## src/rtl/i2c_byte_rx.sv

```systemverilog
// I2C target receive engine: address match, MSB-first write-data shift, ACK/NACK
// via SDA pull-down enable, one-deep valid/ready output register.
module i2c_byte_rx #(
  parameter logic [6:0] TARGET_ADDR = 7'h2A
) (
  input  logic       clk,
  input  logic       reset,
  input  logic       scl_sync,
  input  logic       sda_sync,
  input  logic       start_det,
  input  logic       stop_det,
  output logic       sda_oe,
  output logic [7:0] rx_data,
  output logic       rx_valid,
  input  logic       rx_ready,
  output logic       addr_match,
  output logic       frame_end,
  output logic       overrun
);

  typedef enum logic [2:0] {
    IDLE, ADDR, ADDR_ACK, DATA, DATA_ACK, IGNORE
  } state_t;

  state_t      state_q, state_d;
  logic        scl_q;
  logic [7:0]  shift_q, shift_d;
  logic [3:0]  cnt_q, cnt_d;
  logic        ack_q, ack_d;
  logic        slot_q, slot_d;
  logic        sda_oe_q, sda_oe_d;
  logic [7:0]  rx_data_q, rx_data_d;
  logic        rx_valid_q, rx_valid_d;
  logic        addr_match_q, addr_match_d;
  logic        frame_end_q, frame_end_d;
  logic        overrun_q, overrun_d;

  logic        scl_rise, scl_fall;
  logic [7:0]  byte_w;

  assign scl_rise = scl_sync & ~scl_q;
  assign scl_fall = ~scl_sync & scl_q;
  assign byte_w   = {shift_q[6:0], sda_sync};

  always_ff @(posedge clk or posedge reset) begin
    if (reset) begin
      state_q      <= IDLE;
      scl_q        <= 1'b1;
      shift_q      <= '0;
      cnt_q        <= '0;
      ack_q        <= 1'b0;
      slot_q       <= 1'b0;
      sda_oe_q     <= 1'b0;
      rx_data_q    <= '0;
      rx_valid_q   <= 1'b0;
      addr_match_q <= 1'b0;
      frame_end_q  <= 1'b0;
      overrun_q    <= 1'b0;
    end else begin
      state_q      <= state_d;
      scl_q        <= scl_sync;
      shift_q      <= shift_d;
      cnt_q        <= cnt_d;
      ack_q        <= ack_d;
      slot_q       <= slot_d;
      sda_oe_q     <= sda_oe_d;
      rx_data_q    <= rx_data_d;
      rx_valid_q   <= rx_valid_d;
      addr_match_q <= addr_match_d;
      frame_end_q  <= frame_end_d;
      overrun_q    <= overrun_d;
    end
  end

  always_comb begin
    state_d      = state_q;
    shift_d      = shift_q;
    cnt_d        = cnt_q;
    ack_d        = ack_q;
    slot_d       = slot_q;
    sda_oe_d     = sda_oe_q;
    rx_data_d    = rx_data_q;
    addr_match_d = addr_match_q;
    frame_end_d  = 1'b0;
    overrun_d    = 1'b0;
    // Output register drains independently of bus framing; a load below overrides.
    rx_valid_d   = rx_valid_q & ~rx_ready;

    if (start_det) begin
      state_d      = ADDR;
      cnt_d        = '0;
      shift_d      = '0;
      sda_oe_d     = 1'b0;
      frame_end_d  = addr_match_q;
      addr_match_d = 1'b0;
    end else if (stop_det) begin
      state_d      = IDLE;
      sda_oe_d     = 1'b0;
      frame_end_d  = addr_match_q;
      addr_match_d = 1'b0;
    end else begin
      unique case (state_q)
        ADDR, DATA: begin
          if (scl_rise) begin
            shift_d = byte_w;
            cnt_d   = cnt_q + 4'd1;
            if (cnt_q == 4'd7) begin
              slot_d = 1'b0;
              if (state_q == ADDR) begin
                ack_d        = (byte_w[7:1] == TARGET_ADDR) && !byte_w[0];
                addr_match_d = ack_d;
                state_d      = ADDR_ACK;
              end else begin
                if (!rx_valid_q || rx_ready) begin
                  rx_data_d  = byte_w;
                  rx_valid_d = 1'b1;
                  ack_d      = 1'b1;
                end else begin
                  ack_d      = 1'b0;
                  overrun_d  = 1'b1;
                end
                state_d = DATA_ACK;
              end
            end
          end
        end
        ADDR_ACK, DATA_ACK: begin
          // First fall opens the ACK slot, second fall closes it.
          if (scl_fall) begin
            if (!slot_q) begin
              sda_oe_d = ack_q;
              slot_d   = 1'b1;
            end else begin
              sda_oe_d = 1'b0;
              cnt_d    = '0;
              state_d  = ack_q ? DATA : IGNORE;
            end
          end
        end
        IGNORE:  sda_oe_d = 1'b0;
        default: ;
      endcase
    end
  end

  always_comb begin
    sda_oe     = sda_oe_q;
    rx_data    = rx_data_q;
    rx_valid   = rx_valid_q;
    addr_match = addr_match_q;
    frame_end  = frame_end_q;
    overrun    = overrun_q;
  end

endmodule

```

## config.mk

```make
export PLATFORM = asap7
export DESIGN_NAME = i2c_byte_rx
export DESIGN_NICKNAME = d
export VERILOG_FILES = /design/src/rtl/i2c_byte_rx.sv
export SDC_FILE = /design/constraint.sdc
export NUM_CORES = 1
export LEC_CHECK = 0
export ABC_AREA = 1
export BUFFER_PORTS_ARGS = -buffer_cell BUFx2_ASAP7_75t_R
export CELL_PAD_IN_SITES_DETAIL_PLACEMENT = 1
export CELL_PAD_IN_SITES_GLOBAL_PLACEMENT = 1
export CORE_MARGIN = 1
export CORE_UTILIZATION = 50
export CORNER = BC
export CTS_BUF_LIST = BUFx4_ASAP7_75t_R BUFx8_ASAP7_75t_R BUFx16f_ASAP7_75t_R
export DETAILED_ROUTE_END_ITERATION = 8
export HOLD_SLACK_MARGIN = 5.0
export PLACE_DENSITY = 0.93
export SETUP_SLACK_MARGIN = 15.0
export SYNTH_ARGS = -nofsm -noshare
export SYNTH_HDL_FRONTEND = slang
export SYNTH_SLANG_ARGS = --single-unit
```

## constraint.sdc

```tcl
# times in ps, capacitances in fF
create_clock -name clk -period 290 [get_ports clk]
set_input_delay 14.5 -clock clk [delete_from_list [all_inputs] [get_ports clk]]
set_output_delay 14.5 -clock clk [all_outputs]
set_load 0.5 [all_outputs]
```

## After elaboration in Yosys (flattened, before gate mapping)

Cells that the tools add are included.

- Bits in registers: 30
- Bits in latches: 0
- RAM bits: 0
- Bits in read-only memories: 0
- Bits of input ports: 7
- Output and inout port bits: 13
- Logic and storage cells: 116
- Memories kept: 0

- Add/sub/neg operators: 1
- Multiply operators: 0
- Div/mod/pow operators: 0
- $lt $le $gt $ge: 0
- Eq/ne operators: 18
- Shifts and indexed selects: 0
- Multiplexer cells: 52
- Bitwise gates (word level): 9
- Reduce and logical (&&, ||, !) cells: 24

Operators by type and width:

| cell | number |
|---|---|
| 1-bit two-way mux | 31 |
| 7-bit two-way mux | 4 |
| 3-bit two-way mux | 8 |
| 4-bit two-way mux | 5 |
| 4-bit != test (second input constant) | 4 |
| 5-bit AND reduction | 3 |
| 3-bit nonzero test | 5 |
| 3-bit != test (second input constant) | 3 |
| 2-bit != test (second input constant) | 4 |
| 4-bit case mux with 2 select lines | 1 |
| 4-bit nonzero test | 2 |
| 7-bit by 6-bit equality test with 1-bit output (second input constant) | 1 |
| 7-bit AND reduction | 1 |
| 3-bit by 2-bit equality test with 1-bit output (second input constant) | 2 |
| 3-bit equality test (second input constant) | 2 |
| 1-bit inverter | 6 |
| 3-bit case mux with 2 select lines | 1 |
| 6-bit AND reduction | 1 |
| 2-bit nonzero test | 3 |
| 4-bit by 1-bit adder with 4-bit output (second input constant) | 1 |
| 4-bit by 3-bit equality test with 1-bit output (second input constant) | 1 |
| 1-bit case mux with 2 select lines | 2 |
| 4-bit AND reduction | 1 |
| 2-bit OR reduction | 2 |
| 7 further kinds | 10 |

## Logic depth before layout (Yosys ltp)

- Word-level depth: 9
- Gate-level depth with buffers: 8
- Gate-level depth less buffers: 8

## Worst setup path after synthesis

OpenSTA, ideal clock, no wires.

- Path kind: register -> register
- Start: reg state_q[2]
- End: reg state_q[1]
- Library setup time: 15.0 ps
- Data arrival time: 157.3 ps
- Required time: 275.0 ps
- Slack: 117.7 ps
- Cell stages (with the launch flop): 7
- Path buffers: 0
- Clock period less this slack: 172.3 ps
- Path through: DFFASRHQNx1 -> XNOR2x2 -> NOR2x2 -> NAND2x1 -> AOI21x1 -> OAI21x1 -> NAND2x1

- Word-level cells in the longest chain between the ends: 7

RTL lines:

| element | line | source |
|---|---|---|
| from (decl) | 25 | `state_t state_q, state_d;` |
| from (signal assigned) | 60 | `state_q <= state_d;` |
| 3-bit by 1-bit equality test with 1-bit output | 102, 109 |  |
| 3-bit two-way mux | 109 | `if (state_q == ADDR) begin` |
| 3-bit two-way mux | 107 | `if (cnt_q == 4'd7) begin` |
| 3-bit two-way mux | 104 | `if (scl_rise) begin` |
| 3-bit case mux with 2 select lines | 102 | `unique case (state_q)` |
| 3-bit two-way mux | 96 | `end else if (stop_det) begin` |
| 3-bit two-way mux | 89 | `if (start_det) begin` |

Parallel ways exist; a longest one is shown, timed or not. The select of a mux whose other input is x is not followed.
A chain may end at the register's enable or synchronous reset.

## Worst setup path after layout

- Start: reg cnt_q[0]
- End: reg rx_data_q[0] (netlist: rx_data[0])

- Word-level cells in the longest chain between the ends: 2

RTL lines:

| element | line | source |
|---|---|---|
| from (decl) | 28 | `logic [3:0] cnt_q, cnt_d;` |
| from (signal assigned) | 63 | `cnt_q <= cnt_d;` |
| 4-bit by 3-bit equality test with 1-bit output | 107 |  |
| 7-bit AND reduction (no line) | -- |  |
| to (signal assigned) | 67 | `rx_data_q <= rx_data_d;` |
| to (decl) | 32 | `logic [7:0] rx_data_q, rx_data_d;` |

Every way passes these cells.

==> results.toml <==
[critical_path]
crit_path_max_fanout = 16
cp-start-kind = "flop"
critPathCaptureType = "flop"
required_ps = 316
arrival_ps = 220
path_class = "flop to flop"

[grt]
grtUsagem4_pct = 2.443
grt-busiest-layer = "M3"
grt_use_total_pct = 7.289
grt_max_degree = 20
grt_pass1_wl_um = 783
grt.m3_usage_pct = 15.53
grt_overflow = 0
grt_pass1_vias = 1691
m2_usage_pct = 15.11

[cells_and_area]
layout-drive-gt1-share_pct = 23.98
multiInputGateArea_um2 = 12.12
seqCellArea_um2 = 11.37
utilization_pct = 62.18
final_cell_mix = "34 x INVx1, 30 x DFFASRHQNx1, 30 x TIEHIx1, 30 x BUFx2, 26 x NAND2x1"
synthToLayoutAreaGrowth_pct = 21.32
num-fill-cells = 387
antenna_cells = 0
fin_nets = 253
final_common_cell = "INVx1"

[timing]
tightest_slew_ps = 80.45
rsz0062_at_grt = "false"
slew-limit-headroom_pct = 74.86
final.setup.tns_ps = 0
setup_viol_count_final = 0
finalCritPeriodShare_pct = 66.87
finClkSkew_ps = 1.773
hold_viol = 0
final.min_clock_period_ps = 193.9
max_freq_ghz = 5.157
slew_violations = 0

[floorplan]
core_area_um2 = 50.04
rows = 26
start_util_pct = 51.25
dieArea_um2 = 83.92
die_w_um = 9.161
boundaryPins = 20
die_h_um = 9.161

[run]
max_cap_viol_count = 0

[placed_design]
dp.final_hpwl_um = 329.7
gp_routability_congestion = 0.5121
portBuffers = 19

[pwr]
powerDensity_mw_per_mm2 = 9314
p_total_mw = 0.2898
p_leak_nw = 14.03
ir_worst_vdd_v = 0.002063

[drt]
drtIter0Drc = 36
drc = 0
vias = 1745
ant_nets = 0
wl_um = 461
routedWlPerCell_um = 1.547
dr.pass1.iters = 2
avgViaCountPerCell = 5.856

[clock_tree]
cts_tree = "built"
root_buffer = "BUFx4"
htreeDepth = 2
clock_latency_ps = 40
cts_max_path_buffers = 2
cts_num_sinks = 30
cts_resized = 0
tritoncts.num_buffers = 5
clk_pin_slew_ps = 14

[logic_synthesis]
synth_cells = 181
yosys_warnings = 1
synthDistinctLibCells = 26
synthesis.area_um2 = 25.65
ys_seq_area_share_pct = 44.34
ys_ff_latch = 30
syn_avg_cell_area_um2 = 0.1417

[outcome]
status = "completed"

[min_path]
min_path_type = "primary input to flop"
## final timing paths
check                               start          to  slack [ps]  cells past startpoint
worst max-delay path             cnt_q[0]  rx_data[0]          96                      6
worst min-delay path            start_det    cnt_q[1]          12                      5
worst max register to register   cnt_q[0]  rx_data[0]          96                      6
worst min register to register   cnt_q[3]    cnt_q[3]          42                      1
max in group asynchronous           reset     overrun         218                      5
min in group asynchronous           reset  rx_data[2]          14                      4
## layout make-up
class                      instances  area share (%)
inverter                          38           5.670
multi-input combinational        110           38.94
tap                               52           4.873
timing repair buffer              31           7.310
clock inverter                     1          0.2343
sequential                        30           36.55
clock buffer                       6           2.202
tie                               30           4.217
## kinds of logic (layout without fill, tap and decap cells)
group	after synthesis	count (layout)	synth area share [%]
AOI/OAI and AO/OA	45	45	20.18
xor gates and xnor gates	4	4	2.501
buffers and inverters	40	76	8.243
DFF	30	30	44.34
other	1	30	0.1706
and+or+nand+nor	61	61	24.56
## synthesized netlist by cell type
| master | instances | area (µm²) |
|---|---|---|
| XOR2x2 | 2 | 0.3208 |
| NAND2x1 | 26 | 2.274 |
| NOR2x1 | 12 | 1.050 |
| TIEHIx1 | 1 | 0.04374 |
| OR4x1 | 2 | 0.2041 |
| BUFx3 | 1 | 0.08748 |
| AND4x2 | 1 | 0.1166 |
| INVx1 | 34 | 1.487 |
| INVx3 | 1 | 0.07290 |
| NOR2x2 | 4 | 0.5832 |
| NAND2x2 | 4 | 0.5832 |
| OAI21x1 | 17 | 1.983 |
| OR2x2 | 1 | 0.08748 |
| INVx4 | 1 | 0.08748 |
| OAI22x1 | 7 | 1.021 |
| DFFASRHQNx1 | 30 | 11.37 |
| AND3x1 | 3 | 0.2624 |
| BUFx12f | 1 | 0.2624 |
| AND2x2 | 2 | 0.1750 |
| NOR3x1 | 3 | 0.4811 |
| NAND3x1 | 3 | 0.4811 |
| XNOR2x2 | 2 | 0.3208 |
| AO21x1 | 9 | 0.7873 |
| INVx2 | 2 | 0.1166 |
| OA21x2 | 1 | 0.1021 |
| AOI21x1 | 11 | 1.283 |
## what timing repair did
item | CTS | global route
hold buffers | 11 | 0
hold endpoints to repair | 19 | 0
setup buffers | 0 | 0
## worst max-delay path, cell delays in order (launching register included)
cell and delay, ps:
DFFASRHQNx1 50, NOR2x1 20, NAND2x1 26, NOR2x2 17
NAND2x2 39, NAND2x1 15, OAI21x1 8
## per-layer routing
metal	up-vias	wire [µm]	share of wire (%)
M3	73	248	54
M2	987	171	37
M1	667	-	-
M7	-	0	0
M6	0	0	0
M4	18	28	6.1
M5	0	12	2.6
## report_power, final
group,internal (mW),switching [mW],leakage (nW)
logic,0.0259,0.0418,10.4
registers,0.102,0.00768,3.10
clock network,0.0584,0.0538,0.582
total,0.186,0.103,14.0
## stage by stage
stage	std cells	cell area [µm²]	setup slack (ps)	hold WS, ps
2_1_floorplan	210	26.91	117.7	4.528
3_3_place_gp	280	29.55	106.2	19.21
3_5_place_dp	280	29.55	103.0	19.30
4_1_cts	298	31.11	97.46	11.64
5_1_grt	298	31.11	89.44	11.65
6_report	298	31.11	96.08	11.74
## state kept, by name (all words and copies together), names as in the netlist
register	flops
rx_data	8
shift_q	7
cnt_q	4
state_q	3
ack_q	1
addr_match	1
frame_end	1
overrun	1
rx_valid	1
scl_q	1
sda_oe	1
slot_q	1
No activity file was read; power rests on OpenSTA's default activity.
